Note: the PDK is modified. The flow below ran on ASAP7 with modified .lib files, in which the cells' delays, pin capacitances and power were randomly rescaled. The results are therefore not those of the original ASAP7. The other PDK files (.lef, .gds, wire RC) are unchanged.

`config.mk`:
```
export PLATFORM = asap7
export DESIGN_NAME = uart_tx_stream_flat
export DESIGN_NICKNAME = d
export VERILOG_FILES = /design/src/rtl/uart_pkg.sv /design/src/rtl/uart_tx_stream_if.sv /design/src/rtl/sync_fifo.sv /design/src/rtl/uart_tx_stream.sv /design/src/flat_wrapper.sv
export SDC_FILE = /design/constraint.sdc
export NUM_CORES = 1
export LEC_CHECK = 0
export ABC_AREA = 1
export BC_NLDM_LIB_FILES = /design/modified/asap7sc7p5t_AO_RVT_FF_nldm_211120.lib /design/modified/asap7sc7p5t_INVBUF_RVT_FF_nldm_220122.lib /design/modified/asap7sc7p5t_OA_RVT_FF_nldm_211120.lib /design/modified/asap7sc7p5t_SIMPLE_RVT_FF_nldm_211120.lib /design/modified/asap7sc7p5t_SEQ_RVT_FF_nldm_220123.lib
export BUFFER_PORTS_ARGS = -buffer_cell BUFx2_ASAP7_75t_R
export CORE_MARGIN = 1
export CORE_UTILIZATION = 30
export CORNER = BC
export CTS_BUF_LIST = BUFx16f_ASAP7_75t_R
export CTS_CLUSTER_DIAMETER = 20
export DETAILED_ROUTE_END_ITERATION = 10
export SLEW_MARGIN = 25
export SYNTH_ARGS = -nofsm -noshare
export SYNTH_HDL_FRONTEND = slang
export SYNTH_SLANG_ARGS = --single-unit
export TNS_END_PERCENT = 5
```
`constraint.sdc`:
```
# times in ps, capacitances in fF
create_clock -name clk -period 180 [get_ports clk]
set_input_delay 27 -clock clk [delete_from_list [all_inputs] [get_ports clk]]
set_output_delay 27 -clock clk [all_outputs]
set_load 5 [all_outputs]
```
`src/rtl/uart_pkg.sv`:
```
// Shared types and constants for the streaming UART transmitter.
// Holds the FSM state encoding, parity mode codes and bit-time helper.
package uart_pkg;

    typedef enum logic [2:0] {
        ST_IDLE,
        ST_START,
        ST_DATA,
        ST_PARITY,
        ST_STOP
    } uart_state_t;

    localparam int PAR_NONE = 0;
    localparam int PAR_ODD  = 1;
    localparam int PAR_EVEN = 2;

    // Clock cycles per line bit; clamped so a misconfigured baud never yields a zero-length bit.
    function automatic int cycles_per_bit(input int clk_hz, input int baud);
        int c;
        c = clk_hz / baud;
        return (c < 1) ? 1 : c;
    endfunction

endpackage

```
`src/rtl/uart_tx_stream_if.sv`:
```
// Valid/ready word stream feeding the UART transmitter FIFO.
// The producer drives data and valid; the transmitter answers with ready.
interface uart_tx_stream_if #(
    parameter int DATA_BITS = 8
);
    logic [DATA_BITS-1:0] tx_data;
    logic                 tx_valid;
    logic                 tx_ready;

    modport master (
        output tx_data,
        output tx_valid,
        input  tx_ready
    );

    modport slave (
        input  tx_data,
        input  tx_valid,
        output tx_ready
    );
endinterface

```
`src/rtl/sync_fifo.sv`:
```
// Single-clock FIFO with power-of-two depth and a registered read port.
// pop_data is updated on the edge that pops and holds until the next pop.
module sync_fifo #(
    parameter int WIDTH = 8,
    parameter int DEPTH = 16
) (
    input  logic                     clk,
    input  logic                     reset,
    input  logic                     push,
    input  logic [WIDTH-1:0]         push_data,
    input  logic                     pop,
    output logic [WIDTH-1:0]         pop_data,
    output logic                     full,
    output logic                     empty,
    output logic [$clog2(DEPTH):0]   count
);
    localparam int AW = $clog2(DEPTH);
    localparam int CW = AW + 1;

    logic [WIDTH-1:0] mem [DEPTH];
    logic [AW-1:0]    wr_ptr_reg;
    logic [AW-1:0]    rd_ptr_reg;
    logic [CW-1:0]    count_reg;
    logic [WIDTH-1:0] pop_data_reg;
    logic             push_en;
    logic             pop_en;

    assign full     = (count_reg == CW'(DEPTH));
    assign empty    = (count_reg == '0);
    assign push_en  = push && !full;
    assign pop_en   = pop && !empty;
    assign count    = count_reg;
    assign pop_data = pop_data_reg;

    // Storage has no reset so it maps onto block/distributed RAM.
    always_ff @(posedge clk) begin
        if (push_en) begin
            mem[wr_ptr_reg] <= push_data;
        end
    end

    // Pointers are exactly AW bits wide, so they wrap modulo DEPTH for free.
    always_ff @(posedge clk) begin
        if (reset) begin
            wr_ptr_reg   <= '0;
            rd_ptr_reg   <= '0;
            count_reg    <= '0;
            pop_data_reg <= '0;
        end else begin
            if (push_en) begin
                wr_ptr_reg <= wr_ptr_reg + 1'b1;
            end
            if (pop_en) begin
                rd_ptr_reg   <= rd_ptr_reg + 1'b1;
                pop_data_reg <= mem[rd_ptr_reg];
            end
            case ({push_en, pop_en})
                2'b10:   count_reg <= count_reg + 1'b1;
                2'b01:   count_reg <= count_reg - 1'b1;
                default: count_reg <= count_reg;
            endcase
        end
    end

endmodule

```
`src/rtl/uart_tx_stream.sv`:
```
// FIFO-buffered UART transmitter: start, DATA_BITS data, optional parity, stop bits.
// tx_out is registered from the current state, so the line trails the FSM by one clock.
module uart_tx_stream
    import uart_pkg::*;
#(
    parameter int CLK_HZ     = 100000000,
    parameter int BAUD       = 9600,
    parameter int DATA_BITS  = 8,
    parameter int PARITY     = 0,
    parameter int STOP_BITS  = 1,
    parameter int MSB_FIRST  = 0,
    parameter int FIFO_DEPTH = 16
) (
    input  logic                          clk,
    input  logic                          reset,
    uart_tx_stream_if.slave               s,
    output logic                          tx_out,
    output logic                          busy,
    output logic [$clog2(FIFO_DEPTH):0]   fifo_count
);
    localparam int CYCLES      = cycles_per_bit(CLK_HZ, BAUD);
    localparam int STOP_CYCLES = STOP_BITS * CYCLES;
    localparam int CYC_W       = $clog2(STOP_CYCLES + 1);
    localparam int BIT_W       = $clog2(DATA_BITS + 1);
    localparam int CW          = $clog2(FIFO_DEPTH) + 1;

    localparam logic [CYC_W-1:0] BIT_LAST_CYC  = CYC_W'(CYCLES - 1);
    localparam logic [CYC_W-1:0] STOP_LAST_CYC = CYC_W'(STOP_CYCLES - 1);
    localparam logic [BIT_W-1:0] LAST_BIT      = BIT_W'(DATA_BITS - 1);

    uart_state_t          state_reg, state_next;
    logic [CYC_W-1:0]     cyc_cnt_reg, cyc_cnt_next;
    logic [BIT_W-1:0]     bit_cnt_reg, bit_cnt_next;
    logic [DATA_BITS-1:0] shift_reg, shift_next;
    logic                 parity_reg, parity_next;
    logic                 tx_out_reg;
    logic                 line_bit;
    logic                 pop;
    logic [DATA_BITS-1:0] head_data;
    logic [DATA_BITS-1:0] head_ordered;
    logic                 fifo_full;
    logic                 fifo_empty;
    logic [CW-1:0]        count;

    sync_fifo #(
        .WIDTH (DATA_BITS),
        .DEPTH (FIFO_DEPTH)
    ) u_fifo (
        .clk       (clk),
        .reset     (reset),
        .push      (s.tx_valid),
        .push_data (s.tx_data),
        .pop       (pop),
        .pop_data  (head_data),
        .full      (fifo_full),
        .empty     (fifo_empty),
        .count     (count)
    );

    // Reorder the popped word once so the shifter always sends bit 0 next.
    for (genvar gi = 0; gi < DATA_BITS; gi++) begin : g_order
        assign head_ordered[gi] = (MSB_FIRST != 0) ? head_data[DATA_BITS-1-gi] : head_data[gi];
    end

    assign s.tx_ready = !fifo_full;
    assign fifo_count = count;
    assign tx_out     = tx_out_reg;
    assign busy       = (state_reg != ST_IDLE);

    always_ff @(posedge clk) begin
        if (reset) begin
            state_reg   <= ST_IDLE;
            cyc_cnt_reg <= '0;
            bit_cnt_reg <= '0;
            shift_reg   <= '0;
            parity_reg  <= 1'b0;
            tx_out_reg  <= 1'b1;
        end else begin
            state_reg   <= state_next;
            cyc_cnt_reg <= cyc_cnt_next;
            bit_cnt_reg <= bit_cnt_next;
            shift_reg   <= shift_next;
            parity_reg  <= parity_next;
            tx_out_reg  <= line_bit;
        end
    end

    // The FIFO read is registered, so the popped word is only valid from the
    // cycle after the pop; it is latched into the shifter at the end of START.
    always_comb begin
        state_next   = state_reg;
        cyc_cnt_next = cyc_cnt_reg;
        bit_cnt_next = bit_cnt_reg;
        shift_next   = shift_reg;
        parity_next  = parity_reg;
        pop          = 1'b0;
        line_bit     = 1'b1;

        case (state_reg)
            ST_IDLE: begin
                cyc_cnt_next = '0;
                bit_cnt_next = '0;
                if (!fifo_empty) begin
                    pop        = 1'b1;
                    state_next = ST_START;
                end
            end

            ST_START: begin
                line_bit = 1'b0;
                if (cyc_cnt_reg == BIT_LAST_CYC) begin
                    cyc_cnt_next = '0;
                    bit_cnt_next = '0;
                    shift_next   = head_ordered;
                    parity_next  = (^head_data) ^ (PARITY == PAR_ODD);
                    state_next   = ST_DATA;
                end else begin
                    cyc_cnt_next = cyc_cnt_reg + 1'b1;
                end
            end

            ST_DATA: begin
                line_bit = shift_reg[0];
                if (cyc_cnt_reg == BIT_LAST_CYC) begin
                    cyc_cnt_next = '0;
                    shift_next   = shift_reg >> 1;
                    if (bit_cnt_reg == LAST_BIT) begin
                        bit_cnt_next = '0;
                        state_next   = (PARITY != PAR_NONE) ? ST_PARITY : ST_STOP;
                    end else begin
                        bit_cnt_next = bit_cnt_reg + 1'b1;
                    end
                end else begin
                    cyc_cnt_next = cyc_cnt_reg + 1'b1;
                end
            end

            ST_PARITY: begin
                line_bit = parity_reg;
                if (cyc_cnt_reg == BIT_LAST_CYC) begin
                    cyc_cnt_next = '0;
                    state_next   = ST_STOP;
                end else begin
                    cyc_cnt_next = cyc_cnt_reg + 1'b1;
                end
            end

            ST_STOP: begin
                line_bit = 1'b1;
                if (cyc_cnt_reg == STOP_LAST_CYC) begin
                    cyc_cnt_next = '0;
                    // Chain straight into the next frame so queued words leave with no idle gap.
                    if (!fifo_empty) begin
                        pop        = 1'b1;
                        state_next = ST_START;
                    end else begin
                        state_next = ST_IDLE;
                    end
                end else begin
                    cyc_cnt_next = cyc_cnt_reg + 1'b1;
                end
            end

            default: begin
                state_next = ST_IDLE;
            end
        endcase
    end

endmodule
```
`src/flat_wrapper.sv`:
```
// flat-port wrapper written by rule: the top's interface ports become plain ports
module uart_tx_stream_flat import uart_pkg::*;
#(
    parameter int CLK_HZ     = 100000000,
    parameter int BAUD       = 9600,
    parameter int DATA_BITS  = 8,
    parameter int PARITY     = 0,
    parameter int STOP_BITS  = 1,
    parameter int MSB_FIRST  = 0,
    parameter int FIFO_DEPTH = 16
)
  (clk, reset, tx_out, busy, fifo_count, s_tx_data, s_tx_valid, s_tx_ready);
  uart_tx_stream_if #(.DATA_BITS(DATA_BITS)) s_i ();
  input  logic clk;
  input  logic reset;
  output logic tx_out;
  output logic busy;
  output logic [$clog2(FIFO_DEPTH):0] fifo_count;
  input wire logic [$bits(s_i.tx_data)-1:0] s_tx_data;
  input wire logic [$bits(s_i.tx_valid)-1:0] s_tx_valid;
  output wire logic [$bits(s_i.tx_ready)-1:0] s_tx_ready;
  assign s_i.tx_data = s_tx_data;
  assign s_i.tx_valid = s_tx_valid;
  assign s_tx_ready = s_i.tx_ready;
  uart_tx_stream #(.CLK_HZ(CLK_HZ), .BAUD(BAUD), .DATA_BITS(DATA_BITS), .PARITY(PARITY), .STOP_BITS(STOP_BITS), .MSB_FIRST(MSB_FIRST), .FIFO_DEPTH(FIFO_DEPTH)) u_core (.clk(clk), .reset(reset), .s(s_i), .tx_out(tx_out), .busy(busy), .fifo_count(fifo_count));
endmodule
```
`asap7_excerpts/config.mk`:
```
# Some lines of asap7/config.mk
# A value set with ?= is a default, which the design's own settings replace.
export DONT_USE_CELLS          = *x1p*_ASAP7* *xp*_ASAP7*
export DONT_USE_CELLS          += SDF* ICG*
export MIN_ROUTING_LAYER       ?= M2
export MIN_CLK_ROUTING_LAYER   ?= M4
export MAX_ROUTING_LAYER       ?= M7
```
`asap7_excerpts/tech.lef`:
```
# Some lines of asap7/lef/asap7_tech_1x_201209.lef
LAYER M2
  TYPE ROUTING ;
  DIRECTION HORIZONTAL ;
  WIDTH 0.018 ;
  PITCH 0.045 0.036 ;
END M2
LAYER M3
  TYPE ROUTING ;
  DIRECTION VERTICAL ;
  PITCH 0.036 ;
  WIDTH 0.018 ;
END M3
LAYER M4
  TYPE ROUTING ;
  DIRECTION HORIZONTAL ;
  PITCH 0.048 ;
  WIDTH 0.024 ;
END M4
LAYER M5
  TYPE ROUTING ;
  DIRECTION VERTICAL ;
  PITCH 0.048 ;
  WIDTH 0.024 ;
END M5
LAYER M6
  TYPE ROUTING ;
  DIRECTION HORIZONTAL ;
  PITCH 0.064 ;
  WIDTH 0.032 ;
END M6
LAYER M7
  TYPE ROUTING ;
  DIRECTION VERTICAL ;
  PITCH 0.064 ;
  WIDTH 0.032 ;
  TYPE ROUTING ;
  DIRECTION VERTICAL ;
END M7
# Some lines of asap7/lef/asap7sc7p5t_28_R_1x_220121a.lef
SITE asap7sc7p5t
  CLASS CORE ;
  SIZE 0.054 BY 0.270 ;
END asap7sc7p5t
```
`asap7_excerpts/setRC.tcl`:
```
# Some lines of asap7/setRC.tcl
# kohm/um and fF/um, for estimates until the routed wires are extracted.
set_layer_rc -layer M2 -resistance 4.62311E-02 -capacitance 1.84542E-01
set_layer_rc -layer M3 -resistance 3.63251E-02 -capacitance 1.53955E-01
set_layer_rc -layer M4 -resistance 2.03083E-02 -capacitance 1.89434E-01
set_layer_rc -layer M5 -resistance 1.93005E-02 -capacitance 1.71593E-01
set_layer_rc -layer M6 -resistance 1.18619E-02 -capacitance 1.76146E-01
set_layer_rc -layer M7 -resistance 1.25311E-02 -capacitance 1.47030E-01
set_wire_rc -signal -resistance 3.23151E-02 -capacitance 1.73323E-01
set_wire_rc -clock -resistance 5.13971E-02 -capacitance 1.44549E-01
```
`asap7_excerpts/modified/cells.lib`:
```
/* modified .lib (not the original values) */
/* An excerpt, not the whole library; the values are the modified ones that the flow read. It holds,
   for a selection of cell families, the type with the most total area after synthesis of run 1. It
   also covers part of the worst setup path after layout of run 1. Some of that path's arcs have
   their delay table, with only the index points near the path's slews and loads. Of an arc's
   conditions, only those that set its delay on the path are kept. Further tables are examples, with
   their first few index points only. Units and nominal conditions, the same in each file, are given
   once. Everything else is left out. */
/* /design/modified/asap7sc7p5t_AO_RVT_FF_nldm_211120.lib (modified) */
library (asap7sc7p5t_AO_RVT_FF_nldm_211120) {
  delay_model : table_lookup;
  capacitive_load_unit (1,ff);
  leakage_power_unit : "1pW";
  time_unit : "1ps";
  voltage_unit : "1V";
  nom_voltage : 0.77;
  lu_table_template (delay_template_7x7_x1) {
    variable_1 : input_net_transition;
    variable_2 : total_output_net_capacitance;
  }
  power_lut_template (power_template_7x7_x1) {
    variable_1 : input_transition_time;
    variable_2 : total_output_net_capacitance;
  }
  cell (AO21x1_ASAP7_75t_R) {
    area : 0.08748;
    leakage_power () {
      value : 37.7269;
    }
    pin (Y) {
      direction : output;
      function : "(A1 * A2) + (B)";
      internal_power () {
        related_pin : "B";
        when : "(!A1 * !A2)";
        rise_power (power_template_7x7_x1) {
          index_1 ("5, 10, 20");
          index_2 ("0.72, 1.44");
          values ( \
            "0.155704, 0.163029", \
            "0.148228, 0.154255", \
            "0.14385, 0.149314" \
          );
        }
      }
    }
    pin (A1) {
      direction : input;
      capacitance : 0.688209;
    }
    pin (A2) {
      direction : input;
      capacitance : 0.703932;
    }
    pin (B) {
      direction : input;
      capacitance : 0.704254;
    }
  }
  cell (AOI21x1_ASAP7_75t_R) {
    area : 0.11664;
    pin (Y) {
      direction : output;
      function : "(!A1 * !B) + (!A2 * !B)";
      timing () {
        related_pin : "B";
        timing_sense : negative_unate;
        timing_type : combinational;
        when : "(A1 * !A2)";
        cell_rise (delay_template_7x7_x1) {
          index_1 ("5, 10");
          index_2 ("1.44, 2.88");
          values ( \
            "7.00801, 9.78946", \
            "8.11232, 10.8772" \
          );
        }
      }
    }
    pin (A1) {
      direction : input;
      capacitance : 1.37617;
    }
    pin (A2) {
      direction : input;
      capacitance : 1.20964;
    }
    pin (B) {
      direction : input;
      capacitance : 1.3782;
    }
  }
}
/* /design/modified/asap7sc7p5t_INVBUF_RVT_FF_nldm_220122.lib (modified) */
library (asap7sc7p5t_INVBUF_RVT_FF_nldm_211120) {
  lu_table_template (delay_template_7x7_x1) {
    variable_1 : input_net_transition;
    variable_2 : total_output_net_capacitance;
  }
  cell (BUFx2_ASAP7_75t_R) {
    area : 0.0729;
    leakage_power () {
      value : 42.6195;
    }
    pin (Y) {
      direction : output;
      function : "A";
    }
    pin (A) {
      direction : input;
      capacitance : 0.623205;
    }
  }
  cell (BUFx3_ASAP7_75t_R) {
    area : 0.08748;
    pin (Y) {
      direction : output;
      function : "A";
      timing () {
        related_pin : "A";
        timing_sense : positive_unate;
        timing_type : combinational;
        cell_rise (delay_template_7x7_x1) {
          index_1 ("20, 40, 80");
          index_2 ("2.88, 5.76");
          values ( \
            "10.497, 12.2366", \
            "12.6771, 14.4363", \
            "15.5147, 17.3213" \
          );
        }
      }
    }
    pin (A) {
      direction : input;
      capacitance : 0.748994;
    }
  }
  cell (INVx1_ASAP7_75t_R) {
    area : 0.04374;
    leakage_power () {
      value : 24.7883;
    }
    pin (Y) {
      direction : output;
      function : "!A";
      timing () {
        related_pin : "A";
        timing_sense : negative_unate;
        timing_type : combinational;
        cell_rise (delay_template_7x7_x1) {
          index_1 ("5, 10");
          index_2 ("0.72, 1.44");
          values ( \
            "3.08884, 4.26332", \
            "3.96784, 5.26345" \
          );
        }
      }
    }
    pin (A) {
      direction : input;
      capacitance : 0.690553;
    }
  }
}
/* /design/modified/asap7sc7p5t_OA_RVT_FF_nldm_211120.lib (modified) */
library (asap7sc7p5t_OA_RVT_FF_nldm_211120) {
  lu_table_template (delay_template_7x7_x1) {
    variable_1 : input_net_transition;
    variable_2 : total_output_net_capacitance;
  }
  cell (OA21x2_ASAP7_75t_R) {
    area : 0.10206;
    leakage_power () {
      value : 82.8751;
    }
    pin (Y) {
      direction : output;
      function : "(A1 * B) + (A2 * B)";
    }
    pin (A1) {
      direction : input;
      capacitance : 0.494686;
    }
    pin (A2) {
      direction : input;
      capacitance : 0.518792;
    }
    pin (B) {
      direction : input;
      capacitance : 0.509057;
    }
  }
  cell (OAI22x1_ASAP7_75t_R) {
    area : 0.1458;
    pin (Y) {
      direction : output;
      function : "(!A1 * !A2) + (!B1 * !B2)";
      timing () {
        related_pin : "B1";
        timing_sense : negative_unate;
        timing_type : combinational;
        when : "(A1 * A2 * !B2)";
        cell_rise (delay_template_7x7_x1) {
          index_1 ("5, 10, 20");
          index_2 ("1.44, 2.88, 5.76");
          values ( \
            "7.33536, 9.81992, 14.747", \
            "8.12924, 10.6266, 15.5393", \
            "9.62475, 12.1814, 17.171" \
          );
        }
      }
    }
    pin (A1) {
      direction : input;
      capacitance : 0.958112;
    }
    pin (A2) {
      direction : input;
      capacitance : 1.06815;
    }
    pin (B1) {
      direction : input;
      capacitance : 0.883512;
    }
    pin (B2) {
      direction : input;
      capacitance : 0.999408;
    }
  }
}
/* /design/modified/asap7sc7p5t_SIMPLE_RVT_FF_nldm_211120.lib (modified) */
library (asap7sc7p5t_SIMPLE_RVT_FF_nldm_250407) {
  lu_table_template (delay_template_7x7) {
    variable_1 : input_net_transition;
    variable_2 : total_output_net_capacitance;
  }
  power_lut_template (power_template_7x7) {
    variable_1 : input_transition_time;
    variable_2 : total_output_net_capacitance;
  }
  cell (AND3x1_ASAP7_75t_R) {
    area : 0.08748;
    cell_leakage_power : 31.5963;
    leakage_power () {
      value : 31.5963;
    }
    pin (Y) {
      direction : output;
      function : "(A * B * C)";
      timing () {
        related_pin : "A";
        timing_sense : positive_unate;
        timing_type : combinational;
        cell_rise (delay_template_7x7) {
          index_1 ("5, 10");
          index_2 ("0.72, 1.44, 2.88");
          values ( \
            "16.0344, 18.6404, 23.0903", \
            "17.3127, 19.9042, 24.3472" \
          );
        }
      }
    }
    pin (A) {
      direction : input;
      capacitance : 0.738254;
    }
    pin (B) {
      direction : input;
      capacitance : 0.692065;
    }
    pin (C) {
      direction : input;
      capacitance : 0.729321;
    }
  }
  cell (FAx1_ASAP7_75t_R) {
    area : 0.20412;
    cell_leakage_power : 66.8978;
    leakage_power () {
      value : 66.8978;
    }
    pin (CON) {
      direction : output;
      function : "(!A * !B) + (!A * !CI) + (!B * !CI)";
      timing () {
        related_pin : "A";
        timing_sense : negative_unate;
        timing_type : combinational;
        when : "(B * !CI)";
        cell_rise (delay_template_7x7) {
          index_1 ("5, 10");
          index_2 ("0.72, 1.44, 2.88, 5.76");
          values ( \
            "11.2369, 14.2608, 20.2422, 32.1322", \
            "12.3203, 15.3544, 21.3535, 33.2639" \
          );
        }
      }
    }
    pin (SN) {
      direction : output;
      function : "(A * B * !CI) + (A * !B * CI) + (!A * B * CI) + (!A * !B * !CI)";
    }
    pin (A) {
      direction : input;
      capacitance : 1.75722;
    }
    pin (B) {
      direction : input;
      capacitance : 1.9281;
    }
    pin (CI) {
      direction : input;
      capacitance : 1.42011;
    }
  }
  cell (NAND2x1_ASAP7_75t_R) {
    area : 0.08748;
    cell_leakage_power : 41.623;
    leakage_power () {
      value : 41.623;
    }
    pin (Y) {
      direction : output;
      function : "(!A) + (!B)";
      internal_power () {
        related_pin : "B";
        rise_power (power_template_7x7) {
          index_1 ("5, 10, 20");
          index_2 ("0.72, 1.44");
          values ( \
            "0.352229, 0.3851", \
            "0.321254, 0.349773", \
            "0.310303, 0.327364" \
          );
        }
      }
    }
    pin (A) {
      direction : input;
      capacitance : 0.884764;
    }
    pin (B) {
      direction : input;
      capacitance : 0.886051;
    }
  }
  cell (NAND3x2_ASAP7_75t_R) {
    area : 0.2916;
    pin (Y) {
      direction : output;
      function : "(!A) + (!B) + (!C)";
      timing () {
        related_pin : "A";
        timing_sense : negative_unate;
        timing_type : combinational;
        cell_rise (delay_template_7x7) {
          index_1 ("20, 40");
          index_2 ("1.44, 2.88, 5.76");
          values ( \
            "10.1125, 12.485, 16.3336", \
            "13.3053, 16.3593, 21.3724" \
          );
        }
      }
    }
    pin (A) {
      direction : input;
      capacitance : 2.3707;
    }
    pin (B) {
      direction : input;
      capacitance : 2.31317;
    }
    pin (C) {
      direction : input;
      capacitance : 2.14619;
    }
  }
  cell (NOR2x1_ASAP7_75t_R) {
    area : 0.08748;
    cell_leakage_power : 17.8904;
    leakage_power () {
      value : 17.8904;
    }
    pin (Y) {
      direction : output;
      function : "(!A * !B)";
      timing () {
        related_pin : "A";
        timing_sense : negative_unate;
        timing_type : combinational;
        cell_fall (delay_template_7x7) {
          index_1 ("5, 10, 20");
          index_2 ("0.72, 1.44, 2.88");
          values ( \
            "6.54855, 8.22586, 11.4627", \
            "7.96611, 9.66, 12.9162", \
            "10.1224, 12.2696, 15.8709" \
          );
        }
      }
    }
    pin (A) {
      direction : input;
      capacitance : 1.20928;
    }
    pin (B) {
      direction : input;
      capacitance : 1.22565;
    }
  }
  cell (OR2x2_ASAP7_75t_R) {
    area : 0.08748;
    cell_leakage_power : 44.8556;
    leakage_power () {
      value : 44.8556;
    }
    pin (Y) {
      direction : output;
      function : "(A) + (B)";
      timing () {
        related_pin : "A";
        timing_sense : positive_unate;
        timing_type : combinational;
        cell_rise (delay_template_7x7) {
          index_1 ("5, 10");
          index_2 ("1.44, 2.88");
          values ( \
            "12.9982, 15.1415", \
            "14.4184, 16.5562" \
          );
        }
      }
    }
    pin (A) {
      direction : input;
      capacitance : 0.637272;
    }
    pin (B) {
      direction : input;
      capacitance : 0.634967;
    }
  }
  cell (XOR2x2_ASAP7_75t_R) {
    area : 0.16038;
    cell_leakage_power : 97.7864;
    leakage_power () {
      value : 97.7864;
    }
    pin (Y) {
      direction : output;
      function : "(A * !B) + (!A * B)";
      timing () {
        related_pin : "A";
        timing_sense : non_unate;
        timing_type : combinational;
        cell_rise (delay_template_7x7) {
          index_1 ("5, 10");
          index_2 ("1.44, 2.88");
          values ( \
            "21.1238, 23.4879", \
            "22.4656, 24.8335" \
          );
        }
      }
    }
    pin (A) {
      direction : input;
      capacitance : 0.826536;
    }
    pin (B) {
      direction : input;
      capacitance : 0.897844;
    }
  }
}
/* /design/modified/asap7sc7p5t_SEQ_RVT_FF_nldm_220123.lib (modified) */
library (asap7sc7p5t_SEQ_RVT_FF_nldm_220123) {
  lu_table_template (delay_template_7x7) {
    variable_1 : input_net_transition;
    variable_2 : total_output_net_capacitance;
  }
  power_lut_template (passive_power_template_7x1) {
    variable_1 : input_transition_time;
  }
  cell (DFFHQNx1_ASAP7_75t_R) {
    area : 0.2916;
    leakage_power () {
      value : 122.065;
    }
    pin (QN) {
      direction : output;
      function : "IQN";
      timing () {
        related_pin : "CLK";
        timing_sense : non_unate;
        timing_type : rising_edge;
        cell_rise (delay_template_7x7) {
          index_1 ("5, 10, 20");
          index_2 ("1.44, 2.88");
          values ( \
            "23.3643, 26.7957", \
            "24.3302, 27.7655", \
            "25.9718, 29.4025" \
          );
        }
      }
    }
    pin (CLK) {
      direction : input;
      capacitance : 0.51679;
      internal_power () {
        when : "(!D * !QN)";
        fall_power (passive_power_template_7x1) {
          index_1 ("5, 10");
          values ( \
            "0.722639, 0.716806" \
          );
        }
      }
    }
    pin (D) {
      direction : input;
      capacitance : 0.615136;
    }
    ff (IQN,IQNN) {
      clocked_on : "CLK";
      next_state : "!D";
    }
  }
}
```
The following results are with the modified .lib, not the original.
* After elaboration in Yosys (flattened, before gate mapping)
Memory sizes are Yosys's and may differ from the RTL's. A register that Yosys moved wholly into a read port is not among the register bits. Index checks and enable logic that the tools add are counted. Widths: inputs -> output; s select.
Cells by class: $add $sub $neg 6, equal/unequal tests 15, multiplexer cells 24, reduce and logical (&&, ||, !) cells 17
Operators with widths (number):
- $pmux 14 s2 | 1
- $mux 3 | 6
- $mux 8 | 2
- $pmux 8 s2 | 1
- $pmux 3 s5 | 1
- $add 14x1->14 const B | 1
- $eq 14x14->1 const B | 1
- $mux 14 | 1
- $add 4x1->4 const B | 3
- $mux 4 | 3
- $pmux 4 s3 | 1
- $ne 2x1->1 const B | 5
- $pmux 5 s2 | 1
- $reduce_xor 8->1 | 1
- $eq 3x2->1 const B | 2
- $reduce_and 3->1 | 2
- $reduce_and 6->1 | 1
- $reduce_bool 2->1 | 3
- $reduce_bool 3->1 | 2
- $add 5x1->5 const B | 1
- $eq 5x5->1 const B | 1
- $logic_not 5->1 | 1
- $mux 1 | 5
- $sub 5x1->5 const B | 1
- other kinds (13) | 15
Storage, ports and cells: register bits 44, RAM bits 128, input bits 11, output and inout bits 8, word-level logic and storage cells 72, memories kept 1
Memory list:
- u_core.u_fifo.mem | depth 16, width 8, rd ports 1, clocked after Yosys merged registers in 1, wr ports 1, RTL line sync_fifo.sv:20 | logic [WIDTH-1:0] mem [DEPTH];

* Longest topological paths before layout
Gate-level depths: netlist of run 1.
depth in word-level cells 7, depth in mapped cells 15, mapped depth without buffers 15

* By module
Synthesis of run 1 repeated with hierarchy kept, for this count alone.
Second synthesis, totals: cells, all modules 1186, area, all modules 146.908 um2
By module, submodules not included:
- sync_fifo | times used 1, cells an instance 919, area each 114.905 um2, seq. area each 43.448 um2
- uart_tx_stream | times used 1, cells an instance 267, area each 32.003 um2, seq. area each 9.040 um2

* Least setup slack after synthesis of run 1
OpenSTA, ideal clock, no wires.
kind register -> register, start register u_core.u_fifo.count_reg[2], in the netlist u_core.u_fifo.count[2], end register u_core.u_fifo.count_reg[4], in the netlist u_core.u_fifo.count[4], setup time 9.5 ps, arrival time 200.4 ps, data required time 170.5 ps, slack -30.0 ps, cell stages (with the launch flop) 15, buffers on the path 0, period minus slack after synthesis 210.0 ps, cells stage by stage DFFHQNx1 -> NAND2x2 -> NOR2x2 -> NAND2x2 -> NAND2x2 -> NAND3x1 -> INVx1 -> FAx1 -> OR3x1 -> OAI22x1 -> INVx1 -> AOI21x1 -> NAND3x1 -> INVx1 -> NOR2x1
On the way: elaborated cells on any way between the ends 15, classes of those cells 2 x add/sub; 3 x eq/ne; 4 x mux; 6 x reduce/logical
RTL lines:
- start: declaration | RTL line sync_fifo.sv:23 | logic [CW-1:0] count_reg;
- start signal: assignment | RTL line sync_fifo.sv:58 | 2'b10: count_reg <= count_reg + 1'b1;
- start signal: assignment | RTL line sync_fifo.sv:59 | 2'b01: count_reg <= count_reg - 1'b1;
- start signal: assignment | RTL line sync_fifo.sv:60 | default: count_reg <= count_reg;
- $eq 5x5->1 (*) | RTL line sync_fifo.sv:28 | assign full = (count_reg == CW'(DEPTH));
- $logic_not 1->1 (*)
- net s_tx_ready | RTL line flat_wrapper.sv:21 | output wire logic [$bits(s_i.tx_ready)-1:0] s_tx_ready;
- $logic_and 1x1->1 (*) | RTL line sync_fifo.sv:30 | assign push_en = push && !full;
- $eq 2x1->1 or $eq 2x2->1 (tied branches) | RTL line sync_fifo.sv:57 | case ({push_en, pop_en})
- $pmux 5 s2 or $reduce_bool 2->1 (tied branches)
The timed path passes the listed nets; every way through them passes the cells marked *. A chain may end at the register's enable or synchronous reset.

* Worst setup path in the final report of run 1
start register u_core.cyc_cnt_reg[0], end register u_core.u_fifo.count_reg[4], in the netlist u_core.u_fifo.count[4]
On the way: word-level cells in the longest chain between the ends 6, elaborated cells on any way between the ends 8, classes of those cells 3 x eq/ne; 3 x mux; 2 x reduce/logical
RTL lines:
- start: declaration | RTL line uart_tx_stream.sv:32 | logic [CYC_W-1:0] cyc_cnt_reg, cyc_cnt_next;
- start signal: assignment | RTL line uart_tx_stream.sv:80 | cyc_cnt_reg <= cyc_cnt_next;
- $eq 14x14->1 (*) | RTL line uart_tx_stream.sv:150 | if (cyc_cnt_reg == STOP_LAST_CYC) begin
- $mux 1 (*) | RTL line uart_tx_stream.sv:150
- $pmux 1 s2 (*) | RTL line uart_tx_stream.sv:99 | case (state_reg)
- $logic_and 1x1->1 (*) | RTL line sync_fifo.sv:31 | assign pop_en = pop && !empty;
- $eq 2x1->1 or $eq 2x2->1 (tied branches) | RTL line sync_fifo.sv:57
- $pmux 5 s2 or $reduce_bool 2->1 (tied branches)
Every way passes the cells marked *; elsewhere a longest branch is shown, timed or not.

* The excerpt's cells in the synthesized netlist of run 1
Instances and area:
- DFFHQNx1 | number 180, area 52.488 um2
- NAND2x1 | number 174, area 15.222 um2
- AO21x1 | number 132, area 11.547 um2
- OA21x2 | number 111, area 11.329 um2
- INVx1 | number 114, area 4.986 um2
- NOR2x1 | number 54, area 4.724 um2
- BUFx2 | number 55, area 4.010 um2
- AOI21x1 | number 11, area 1.283 um2
- XOR2x2 | number 6, area 0.962 um2
- AND3x1 | number 9, area 0.787 um2
- BUFx3 | number 7, area 0.612 um2
- OR2x2 | number 4, area 0.350 um2
- FAx1 | number 1, area 0.204 um2
- OAI22x1 | number 1, area 0.146 um2
- other types (20) | number 148, area 20.237 um2
- all cells | number 1007, area 128.887 um2

* Cell delays on the worst setup path of the routed design of run 1
With extracted wires. A load is pins plus wire; the timer also models wire resistance, so a delay can differ from the table's value at that load.
Start of the path: kind register -> register, launch clock arrival 29.8 ps
Arc by arc:
- DFFHQNx1 | pins CLK -> QN, edge in and out rise -> rise, wire delay to the input 0.0 ps, slew at the input 6.9 ps, load capacitance 1.58 fF, arc delay 24.0 ps, output arrival 53.8 ps
- INVx1 | pins A -> Y, edge in and out rise -> fall, wire delay to the input 0.1 ps, slew at the input 11.4 ps, load capacitance 2.31 fF, arc delay 6.2 ps, output arrival 60.0 ps
- NAND2x2 | pins A -> Y, edge in and out fall -> rise, wire delay to the input 0.2 ps, slew at the input 8.6 ps, load capacitance 3.30 fF, arc delay 10.0 ps, output arrival 70.2 ps
- NOR2x1 | pins A -> Y, edge in and out rise -> fall, wire delay to the input 0.2 ps, slew at the input 13.3 ps, load capacitance 1.78 fF, arc delay 11.3 ps, output arrival 81.7 ps
- NAND2x1 | pins A -> Y, edge in and out fall -> rise, wire delay to the input 0.1 ps, slew at the input 13.4 ps, load capacitance 3.00 fF, arc delay 14.7 ps, output arrival 96.5 ps
- OAI21x1 | pins A2 -> Y, edge in and out rise -> fall, wire delay to the input 0.2 ps, slew at the input 20.8 ps, load capacitance 5.24 fF, arc delay 12.1 ps, output arrival 108.8 ps
- NAND3x2 | pins A -> Y, edge in and out fall -> rise, wire delay to the input 0.6 ps, slew at the input 21.1 ps, load capacitance 1.70 fF, arc delay 10.7 ps, output arrival 120.1 ps
- INVx1 | pins A -> Y, edge in and out rise -> fall, wire delay to the input 0.2 ps, slew at the input 13.9 ps, load capacitance 1.83 fF, arc delay 5.8 ps, output arrival 126.0 ps
- FAx1 | pins A -> CON, edge in and out fall -> rise, wire delay to the input 0.1 ps, slew at the input 7.6 ps, load capacitance 1.61 fF, arc delay 15.5 ps, output arrival 141.7 ps
- BUFx3 | pins A -> Y, edge in and out rise -> rise, wire delay to the input 0.1 ps, slew at the input 26.6 ps, load capacitance 4.67 fF, arc delay 12.1 ps, output arrival 153.9 ps
- INVx1 | pins A -> Y, edge in and out rise -> fall, wire delay to the input 0.3 ps, slew at the input 8.2 ps, load capacitance 1.05 fF, arc delay 3.7 ps, output arrival 157.9 ps
- OAI22x1 | pins B1 -> Y, edge in and out fall -> rise, wire delay to the input 0.1 ps, slew at the input 4.6 ps, load capacitance 1.78 fF, arc delay 7.8 ps, output arrival 165.9 ps
- INVx1 | pins A -> Y, edge in and out rise -> fall, wire delay to the input 0.1 ps, slew at the input 13.8 ps, load capacitance 1.60 fF, arc delay 5.5 ps, output arrival 171.4 ps
- AOI21x1 | pins B -> Y, edge in and out fall -> rise, wire delay to the input 0.1 ps, slew at the input 6.9 ps, load capacitance 1.48 fF, arc delay 7.5 ps, output arrival 179.0 ps
- NAND3x1 | pins A -> Y, edge in and out rise -> fall, wire delay to the input 0.2 ps, slew at the input 10.4 ps, load capacitance 0.77 fF, arc delay 5.9 ps, output arrival 185.0 ps
- INVx1 | pins A -> Y, edge in and out fall -> rise, wire delay to the input 0.1 ps, slew at the input 8.3 ps, load capacitance 1.23 fF, arc delay 4.5 ps, output arrival 189.6 ps
- NOR2x1 | pins A -> Y, edge in and out rise -> fall, wire delay to the input 0.1 ps, slew at the input 5.9 ps, load capacitance 0.66 fF, arc delay 6.7 ps, output arrival 196.4 ps
End of the path: arrival time 196.4 ps, data required time 205.0 ps, slack 8.6 ps

The following results are with the modified .lib, not the original.
==> out/metrics.yaml, run 1 <==
clock_tree:
  tritoncts: "built"
  cts_setup_buffers: 0
  cts-htree-levels: 4
  cts-resized-gates: 0
  clkLatencyLatePin_ps: 33
  clockRootBuffer: "BUFx16f"
  cts_buffer_depth: 2
  clk_pin_slew_ps: 7
  clock_sink_count: 180
  numCtsBuffers: 17
  holdBufCountCts: 0
critical_path:
  crit_required_ps: 205
  cp_common_cell: "INVx1"
  critPathMaxStageDelay_ps: 24
  critPathArrivalTime_ps: 196
  worstPathMaxFanout: 4
  end_kind: "flip-flop"
  crit_type: "flip-flop to flip-flop"
  worstSetupStartpointType: "flip-flop"
  cp_slowest_cell: "DFFHQNx1"
  worstPathCellList: "INVx1 -> NAND2x2 -> NOR2x1 -> NAND2x1 -> OAI21x1 -> NAND3x2 -> INVx1 -> FAx1 -> BUFx3 -> INVx1 -> OAI22x1 -> INVx1 -> AOI21x1 -> NAND3x1 -> INVx1 -> NOR2x1"
synth:
  synth_top_cell_area_share: 0.4072
  async_flop_share: 0
  synth_xor_area_frac: 0.008710
  ys.warnings.count: 1
  post_synth_instance_area_um2: 128.9
  synth_compound_area_frac: 0.2958
  synth-simple-area-share: 0.2075
  ys_types: 34
  synth_fa_ha_area_frac: 0.001584
  seq_area_frac_synth: 0.4072
  avgSynthCellArea_um2: 0.1280
  ys_ff_latch: 180
  synth_area_leaders: "DFFHQNx1 (41%), NAND2x1 (12%), AO21x1 (9.0%)"
  synth_top_area_cell: "DFFHQNx1"
  synth_cells: 1007
  syn-num-nets: 1019
  synth_comb_area_leader: "compound AO/OA/AOI/OAI gates"
  synthFlopType: "DFFHQNx1"
sta:
  fmax_mhz: 5834
  holdWs_ps: 11.68
  setup_viol: 0
  finalHoldViolCount: 0
  worst_slack_ps: 8.590
  skew_ps: 7.193
  min_period_over_period: 0.9523
  rsz0062_at_grt: "false"
  max_slew.worst_pin.slew_ps: 65.86
  slew_headroom: 0.7942
  slew_viol_final: 0
  period_minus_slack_ps: 171.4
floorplanning:
  dieArea_um2: 516.5
  row_count: 76
  chipWidth_um: 22.73
  core_um2: 424.4
  chipHeight_um: 22.73
  initial_utilization: 0.3037
  num_io_pins: 19
final_layout:
  largest_reg_flops: 128
  drive_above_1_share: 0.2825
  utilization: 0.3271
  nets: 1015
  diodes: 0
  area_growth_syn_to_layout_pct: 7.715
  layout_commonest_cell: "DFFHQNx1"
  most-common-layout-cells: "DFFHQNx1 (178), NAND2x1 (174), AO21x1 (132)"
route:
  drc_errors: 0
  drt-initial-drc-count: 206
  wirelength_mm: 2.462
  wl_per_cell_um: 2.108
  detail-route-antenna-nets: 0
  via_per_inst: 6.976
  first_pass_iters: 4
  vias: 8148
global_route:
  grtUsageTotal: 0.05958
  grt_max_degree: 35
  grt_overflow: 0
  first_global_vias: 7458
  grt_first_pass_wirelength_mm: 3.858
power:
  power_density_nw_per_um2: 44960
  leakage_nw: 58.40
  vdd_drop_max_v: 0.01210
placed_design:
  dp.final_hpwl_mm: 1.690
  io_buffers: 18
  pre_cts_slack_ps: 9.747
  gp_congestion: 0.5444
run:
  drv_cap: 0
status:
  outcome: "finished, final reports clean"
min_path:
  hp-class: "primary input to flip-flop"
## per-layer routing
metal | routed length (um) | share of wire | track usage | up-vias
M1 | - | - | - | 3313
M2 | 1087 | 0.44 | 0.1430 | 4568
M3 | 1216 | 0.49 | 0.1187 | 236
M4 | 128 | 0.052 | 0.01830 | 31
M5 | 29 | 0.012 | 0.009777 | 0
M6 | 0 | 0 | 0 | 0
M7 | 0 | 0 | 0 | -
## worst max-delay path: cells and delay by family (launching register included)
kind	cells	cell delay, ps
fa+ha+maj	1	16
buf+inv	6	38
flops	1	24
compound gates	3	27
simple gates	6	59
## power by group
part	total [mW]	switching (mW)	internal (mW)
Sequential	2.13	0.165	1.96
Clock	1.85	0.690	1.16
Combinational	2.26	1.12	1.14
## through the flow
stage | TNS (ps) | cell area [um^2] | total power, mW | std cells
6_report | 0 | 138.8 | 6.241 | 1168
5_1_grt | 0 | 138.8 | 6.426 | 1168
4_1_cts | 0 | 138.7 | 6.274 | 1167
3_5_place_dp | 0 | 131.9 | 4.427 | 1135
3_3_place_gp | 0 | 131.9 | 4.420 | 1135
2_1_floorplan | -17.71 | 129.0 | 4.149 | 1007
## synthesized netlist by cell type, types with 4 or more instances
cell type	n
DFFHQNx1	180
AO21x1	132
OR2x2	4
NOR2x1	54
OA21x2	111
NAND2x1	174
BUFx2	55
AOI21x1	11
XOR2x2	6
BUFx3	7
AOI221x1	17
OA31x2	8
AND3x1	9
INVx1	114
INVx2	4
OA211x2	44
NAND3x1	4
OAI21x1	26
NAND2x2	21
## path summary, 6_finish.rpt
path                                      startpoint                                  end  slack, ps  cells past startpoint
hold / removal                          s_tx_data[7]    u_core.u_fifo.mem[6][7]$_DFFE_PP_         12                      2
setup reg to reg  u_core.cyc_cnt_reg[0]$_SDFFE_PP0P_  u_core.u_fifo.count[4]$_SDFFE_PP0P_          9                     16
hold reg to reg   u_core.cyc_cnt_reg[3]$_SDFFE_PP0P_   u_core.cyc_cnt_reg[3]$_SDFFE_PP0P_         26                      1
setup / recovery  u_core.cyc_cnt_reg[0]$_SDFFE_PP0P_  u_core.u_fifo.count[4]$_SDFFE_PP0P_          9                     16
## area by class of cell
type                            count  area (um^2)
Clock inverter                     15        1.371
Timing Repair Buffer               41        3.441
Tap cell                          152        4.432
Inverter                          119        5.293
Clock buffer                       17        5.453
Sequential cell                   180        52.52
Multi-Input combinational cell    644        66.32
Fill cell                        1916        285.6
## kinds of logic after synthesis
group,count (synthesis)
xor+xnor,7
flops,180
fa+ha+maj,1
simple gates,282
buf+inv,183
compound gates,354
Note: power is estimated with default switching activity, not from simulation.
==> run 2, diff against run 1 <==
--- a/config.mk
+++ b/config.mk
@@ -11,9 +11,10 @@
 export CORE_MARGIN = 1
 export CORE_UTILIZATION = 30
 export CORNER = BC
-export CTS_BUF_LIST = BUFx16f_ASAP7_75t_R
+export CTS_BUF_LIST = BUFx8_ASAP7_75t_R BUFx16f_ASAP7_75t_R
 export CTS_CLUSTER_DIAMETER = 20
 export DETAILED_ROUTE_END_ITERATION = 10
+export PLACE_DENSITY = 0.53
 export SLEW_MARGIN = 25
 export SYNTH_ARGS = -nofsm -noshare
 export SYNTH_HDL_FRONTEND = slang
The following results are with the modified .lib, not the original.
==> run 2 against run 1 <==
Compared with the run above: final area increased by 1.2%; core utilization rose by 0.41 points; register-to-register slack improved by 2 ps; global-route usage is 0.27 points higher; via count decreased by 0.93%; combinational power about the same; largest power group unchanged; highest routed layer unchanged.
==> out/metrics.yaml, run 2 (synthesized netlist as in run 1, its figures left out) <==
floorplanning:
  row_count: 76  # unchanged
  initial_utilization: 0.3037  # unchanged
  chipWidth_um: 22.73  # unchanged
  core_um2: 424.4  # unchanged
  dieArea_um2: 516.5  # unchanged
  chipHeight_um: 22.73  # unchanged
  num_io_pins: 19  # unchanged
placed_design:
  gp_congestion: 0.5328  # -2.1%
  placed_area_um2: 132.2  # +0.20%
  dp_cells: 1138  # +0.26%
  dp.final_hpwl_mm: 1.775  # +5.0%
  io_buffers: 18  # unchanged
route:
  wl_per_cell_um: 2.195  # +4.1%
  drc_errors: 0  # unchanged
  wl_m3_mm: 1.270  # +4.4%
  wl_m4_um: 122  # -4.7%
  wirelength_mm: 2.568  # +4.3%
  m2_length_mm: 1.141  # +5.0%
  detail-route-antenna-nets: 0  # unchanged
  drt-initial-drc-count: 114  # -45%
  first_pass_iters: 3  # -1
  via_per_inst: 6.899  # -1.1%
  vias: 8072  # -0.93%
status:
  outcome: "finished, final reports clean"
final_layout:
  nets: 1017  # +0.20%
  layout_commonest_cell: "DFFHQNx1"
  fin_cells: 1170  # +0.17%
  diodes: 0  # unchanged
  drive_above_1_share: 0.2849  # +0.002392
  most-common-layout-cells: "DFFHQNx1 (178), NAND2x1 (174), AO21x1 (132)"
  area_growth_syn_to_layout_pct: 9.050
  largest_reg_flops: 128  # unchanged
  utilization: 0.3312  # +0.004053
  final_area_um2: 140.6  # +1.2%
min_path:
  hold_end: "u_core.u_fifo.mem[4][5]$_DFFE_PP_"
  whs_path_depth: 2  # unchanged
  hp-class: "primary input to flip-flop"
  min_from: "s_tx_data[5]"
sta:
  setup_viol: 0  # unchanged
  slew_viol_final: 0  # unchanged
  skew_ps: 6.715  # -0.4782 ps
  rsz0062_at_grt: "false"
  period_minus_slack_ps: 169.4  # -2.022 ps
  max_slew.worst_pin.slew_ps: 75.31  # +9.458 ps
  slew_headroom: 0.7646  # -0.02956
  min_period_over_period: 0.9410  # -0.01123
  finalHoldViolCount: 0  # unchanged
  fmax_mhz: 5904  # +1.2%
power:
  power_density_nw_per_um2: 45360  # +0.91%
  leakage_nw: 59.02  # +1.1%
  power_mw: 6.376  # +2.2%
  vdd_drop_max_v: 0.01542  # +27%
critical_path:
  worstPathMaxFanout: 4  # unchanged
  critPathArrivalTime_ps: 200  # +4 ps
  end_kind: "flip-flop"
  r2r-end: "u_core.u_fifo.count[4]$_SDFFE_PP0P_"
  crit_type: "flip-flop to flip-flop"
  r2r-start: "u_core.cyc_cnt_reg[11]$_SDFFE_PP0P_"
  worstSetupStartpointType: "flip-flop"
  cp-startpoint: "u_core.cyc_cnt_reg[11]$_SDFFE_PP0P_"
  crit_required_ps: 211  # +6 ps
  r2r_cells: 16  # unchanged
  ff2ff_setup_slack_ps: 11  # +2 ps
clock_tree:
  numCtsBuffers: 17  # unchanged
  clk_pin_slew_ps: 9  # +2 ps
  clkLatencyLatePin_ps: 40  # +8 ps
  cts_setup_buffers: 0  # unchanged
  cts_buffer_depth: 2  # unchanged
  cts-htree-levels: 4  # unchanged
  tritoncts: "built"
  clockRootBuffer: "BUFx8"
  holdBufCountCts: 0  # unchanged
  clock_sink_count: 180  # unchanged
  cts-resized-gates: 0  # unchanged
global_route:
  grtUsageTotal: 0.06228  # +0.002705
  grt_max_degree: 35  # unchanged
  grt_overflow: 0  # unchanged
  first_global_vias: 7375  # -1.1%
  grt_first_pass_wirelength_mm: 3.974  # +3.0%
run:
  drv_cap: 0  # unchanged
run 2: changes by cell type in the layout (fill, tap and decap cells not counted), sizes merged:
cell / before / now
BUF: 58 / 60
INV: 133 / 128
CKINVDC: 1 / 6
run 2: final cells by class:
| class | instances | area, um^2 |
|---|---|---|
| multi-input combinational | 644 | 66.32 |
| fill | 1945 | 283.8 |
| clock inverter | 15 | 3.062 |
| inverter | 119 | 5.293 |
| tap | 152 | 4.432 |
| timing repair buffer | 43 | 3.616 |
| clock buffer | 17 | 5.307 |
| sequential | 180 | 52.52 |
run 2: power by group:
| part | internal, mW | switching, mW | leakage [nW] | total, mW |
|---|---|---|---|---|
| clock | 1.17 | 0.796 | 3.86 | 1.97 |
| sequential | 1.96 | 0.163 | 21.0 | 2.12 |
| combinational | 1.14 | 1.14 | 34.1 | 2.28 |
| total | 4.27 | 2.10 | 59.0 | 6.38 |
run 2: worst max-delay path by stage:
stage / endpoint / slack (ps)
CTS: u_core.u_fifo.count[4]$_SDFFE_PP0P_ / 10
global placement: u_core.u_fifo.count[4]$_SDFFE_PP0P_ / 14
finish: u_core.u_fifo.count[4]$_SDFFE_PP0P_ / 11
floorplan: u_core.u_fifo.count[4]$_SDFFE_PP0P_ / -18
detailed placement: u_core.u_fifo.count[4]$_SDFFE_PP0P_ / 14
global route: u_core.u_fifo.count[4]$_SDFFE_PP0P_ / 2
run 2: through the flow:
step                      TNS [ps]  hold WS (ps)  setup slack [ps]
after floorplan             -17.71         24.73            -17.71
after global placement           0         26.09             13.51
after detailed placement         0         25.52             13.56
after CTS                        0         4.583             10.15
after global routing             0         4.368             1.889
final                            0         5.692             10.61
run 2: per-layer routing:
metal | share of wire | GRT usage
M6 | 0 | 0
M5 | 0.013 | 0.01159
M4 | 0.048 | 0.01617
M7 | 0 | 0
M2 | 0.44 | 0.1510
M3 | 0.49 | 0.1241
run 2: critical path: stages (launching register included):
cell and delay, ps:
DFFHQNx1 27, INVx1 8, NAND2x1 8, NOR2x1 8
NAND2x1 12, OAI21x1 11, NAND3x2 11, INVx1 6
FAx1 16, BUFx3 12, INVx1 4, OAI22x1 8
INVx1 5, AOI21x1 7, NAND3x1 6, INVx1 5
NOR2x1 7
==> run 3, diff against run 2 <==
--- a/config.mk
+++ b/config.mk
@@ -18,5 +18,7 @@
 export SLEW_MARGIN = 25
 export SYNTH_ARGS = -nofsm -noshare
 export SYNTH_HDL_FRONTEND = slang
+export SYNTH_HIERARCHICAL = 1
+export SYNTH_MINIMUM_KEEP_SIZE = 0
 export SYNTH_SLANG_ARGS = --single-unit
 export TNS_END_PERCENT = 5
The following results are with the modified .lib, not the original.
==> run 3 against run 2 <==
Compared with the run above: the run now ends with setup timing unresolved; final area up 16%; total power increased by 3.6%; critical endpoint is now u_core/u_fifo/count[3]$_SDFFE_PP0P_; highest routed layer unchanged; clock skew up 2.0 ps; non-clock buffer count increased by 53; area after synthesis rose by 14%; largest power group unchanged; die area grew 13%; fmax decreased by 19%; global-route usage increased by 0.59 points; sequential share of layout area fell by 5.1 points; routed wire length grew 24%; hold slack got worse by 1.3 ps; synthesized cell count grew 18%.
==> out/metrics.yaml, run 3 <==
route:
  wl_m3_mm: 1.547  # +22%
  wl_per_cell_um: 2.257  # +2.8%
  drc_errors: 0  # unchanged
  first_pass_iters: 3  # unchanged
  via_per_inst: 6.908  # +0.13%
  detail-route-antenna-nets: 0  # unchanged
  vias: 9713  # +20%
  wirelength_mm: 3.173  # +24%
  wl_m4_um: 180  # +48%
  drt-initial-drc-count: 125  # +9.6%
  m2_length_mm: 1.388  # +22%
placed_design:
  io_buffers: 18  # unchanged
  gp_congestion: 0.5541  # +4.0%
  dp.final_hpwl_mm: 2.233  # +26%
  dp_cells: 1361  # +20%
  pre_cts_slack_ps: -25.79  # -39.35 ps
final_layout:
  most-common-layout-cells: "OAI21x1 (266), INVx1 (203), DFFHQNx1 (179)"
  utilization: 0.3367  # +0.005534
  fin_cells: 1406  # +20%
  largest_reg_flops: 128  # unchanged
  diodes: 0  # unchanged
  drive_above_1_share: 0.2066  # -0.07828
  layout_commonest_cell: "OAI21x1"
  area_growth_syn_to_layout_pct: 10.71
  nets: 1244  # +22%
floorplanning:
  dieArea_um2: 582.2  # +13%
  initial_utilization: 0.3041  # +0.0004483
  chipWidth_um: 24.13  # +6.2%
  num_io_pins: 19  # unchanged
  core_um2: 483.0  # +14%
  chipHeight_um: 24.13  # +6.2%
  row_count: 81  # +6.6%
synth:
  post_synth_instance_area_um2: 146.9  # +14%
  avgSynthCellArea_um2: 0.1239  # -3.2%
  yosysMostFrequentCell: "OAI21x1"
  syn-num-nets: 1199  # +18%
  seq_area_frac_synth: 0.3573  # -0.04996
  synth_top_cell_area_share: 0.3573  # -0.04996
  synth_common_cells: "OAI21x1 (266), INVx1 (204), DFFHQNx1 (180)"
  synthFlopType: "DFFHQNx1"
  synth_cells: 1186  # +18%
  synth_top_area_cell: "DFFHQNx1"
  ys_types: 31  # -8.8%
  ys_ff_latch: 180  # unchanged
  async_flop_share: 0  # unchanged
  ys.warnings.count: 34  # +33
  synth_area_leaders: "DFFHQNx1 (36%), OAI21x1 (21%), INVx1 (6.1%)"
clock_tree:
  tritoncts: "built"
  clockRootBuffer: "BUFx8"
  clk_pin_slew_ps: 11  # about the same
  cts-htree-levels: 4  # unchanged
  clkLatencyLatePin_ps: 40  # about the same
  cts_buffer_depth: 2  # unchanged
  numCtsBuffers: 17  # unchanged
  clock_sink_count: 180  # unchanged
sta:
  min_period_over_period: 1.168  # +0.2270
  setup_viol: 3  # +3
  worst_slack_ps: -30.25  # -40.86 ps
  finalHoldViolCount: 0  # unchanged
  max_slew.worst_pin.slew_ps: 88.11  # +12.79 ps
  fin_tns_setup_ps: -48.04  # -48.04 ps
  period_minus_slack_ps: 210.3  # +40.86 ps
  slew_headroom: 0.7247  # -0.03997
  holdWs_ps: 4.360  # -1.332 ps
  fmax_mhz: 4756  # -19%
  skew_ps: 8.689  # +1.974 ps
  slew_viol_final: 0  # unchanged
  rsz0062_at_grt: "true"
min_path:
  hold_end: "u_core/bit_cnt_reg[0]$_SDFFE_PP0P_"
  min_from: "reset"
  hp-class: "primary input to flip-flop"
  whs_path_depth: 2  # unchanged
power:
  leakage_nw: 66.39  # +12%
  seq_power_share: 0.316  # -0.017
  p_sw_mw: 2.428  # +15%
  p_clk_frac: 0.295  # -0.014
  vdd_drop_max_v: 0.02165  # +40%
  intPower_mw: 4.179  # -2.2%
  combPwrFrac: 0.389  # +0.031
  p_sw_frac: 0.3675  # +0.03776
  power_density_nw_per_um2: 40630  # -10%
critical_path:
  r2r_cells: 17  # +1
  ff2ff_setup_slack_ps: -30  # -41 ps
  crit_type: "flip-flop to flip-flop"
  worstSetupStartpointType: "flip-flop"
  r2r-end: "u_core/u_fifo/count[3]$_SDFFE_PP0P_"
  critPathArrivalTime_ps: 236  # +36 ps
  r2r-start: "u_core/cyc_cnt_reg[13]$_SDFFE_PP0P_"
  end_kind: "flip-flop"
  crit_required_ps: 206  # -5 ps
  worstPathMaxFanout: 2  # -2
status:
  outcome: "finished with violations"
  violations: "setup timing"
global_route:
  grt_first_pass_wirelength_mm: 4.901  # +23%
  grtUsageTotal: 0.06819  # +0.005912
  grt_max_degree: 45  # +29%
  first_global_vias: 8830  # +20%
  grt_overflow: 0  # unchanged
run:
  drv_cap: 0  # unchanged
-- run 3: cells by family after synthesis --
| family | count (synthesis) | share of synthesized area |
|---|---|---|
| compound gates | 477 | 0.3619 |
| fa+ha+maj | 2 | 0.002779 |
| simple gates | 233 | 0.1658 |
| xor+xnor | 10 | 0.01092 |
| flops | 180 | 0.3573 |
| buf+inv | 284 | 0.1012 |
-- run 3: per-layer routing --
layer | part of all wire | GRT usage | vias to the layer above
M7 | 0 | 0 | -
M2 | 0.44 | 0.1641 | 5474
M1 | - | - | 3901
M3 | 0.49 | 0.1340 | 300
M4 | 0.057 | 0.02038 | 38
M6 | 0 | 0 | 0
M5 | 0.018 | 0.01419 | 0
-- run 3: metrics by stage --
stage,total power [mW],cell area (um^2)
after detailed placement,4.673,153.6
after CTS,6.640,162.4
after global routing,6.816,162.6
after global placement,4.671,153.6
after floorplan,4.248,147.0
final,6.607,162.6
-- run 3: how the worst max path moves through the flow --
stage / startpoint / to / slack (ps) / cells past startpoint
2_1_floorplan: u_core/cyc_cnt_reg[0]$_SDFFE_PP0P_ / u_core/u_fifo/count[3]$_SDFFE_PP0P_ / -62 / 19
3_3_place_gp: u_core/cyc_cnt_reg[13]$_SDFFE_PP0P_ / u_core/u_fifo/count[3]$_SDFFE_PP0P_ / -23 / 17
3_5_place_dp: u_core/cyc_cnt_reg[13]$_SDFFE_PP0P_ / u_core/u_fifo/count[3]$_SDFFE_PP0P_ / -26 / 17
4_1_cts: u_core/cyc_cnt_reg[7]$_SDFFE_PP0P_ / u_core/u_fifo/count[3]$_SDFFE_PP0P_ / -27 / 17
5_1_grt: u_core/cyc_cnt_reg[13]$_SDFFE_PP0P_ / u_core/u_fifo/count[3]$_SDFFE_PP0P_ / -36 / 17
6_report: u_core/cyc_cnt_reg[13]$_SDFFE_PP0P_ / u_core/u_fifo/count[3]$_SDFFE_PP0P_ / -30 / 17
-- run 3: worst max-delay path, stage by stage, from the launching register on --
cell,delay (ps)
DFFHQNx1,24
INVx1,5
NAND2x1,10
NOR2x1,13
NAND2x2,11
NOR2x2,8
OAI21x1,7
INVx1,5
OA31x2,15
NAND2x2,9
INVx2,4
FAx1,15
INVx1,9
FAx1,13
XOR2x2,26
NAND2x1,6
OAI21x1,3
OA21x2,10
-- run 3: final cells by class --
class	instances	area, um^2
clock buffer	17	5.307
multi-input combinational	722	79.61
sequential	180	52.50
fill	2251	320.4
clock inverter	15	2.639
tap	162	4.724
inverter	214	9.608
timing repair buffer	96	8.252
-- run 3: power groups by stage --
stage	Clock [mW]	Sequential [mW]	Combinational [mW]
5_1_grt	2.02	2.10	2.70
3_5_place_dp	0	2.12	2.55
6_report	1.95	2.09	2.57
2_1_floorplan	0	2.11	2.14
3_3_place_gp	0	2.12	2.55
4_1_cts	1.97	2.09	2.58
-- run 3: what timing repair did --
item	in CTS	in global routing
resized for setup	0	1
setup endpoints to repair	3	4
setup buffers	5	0
endpoints found under the hold margin	15	7
pin swaps	7	2
hold buffers	6	2
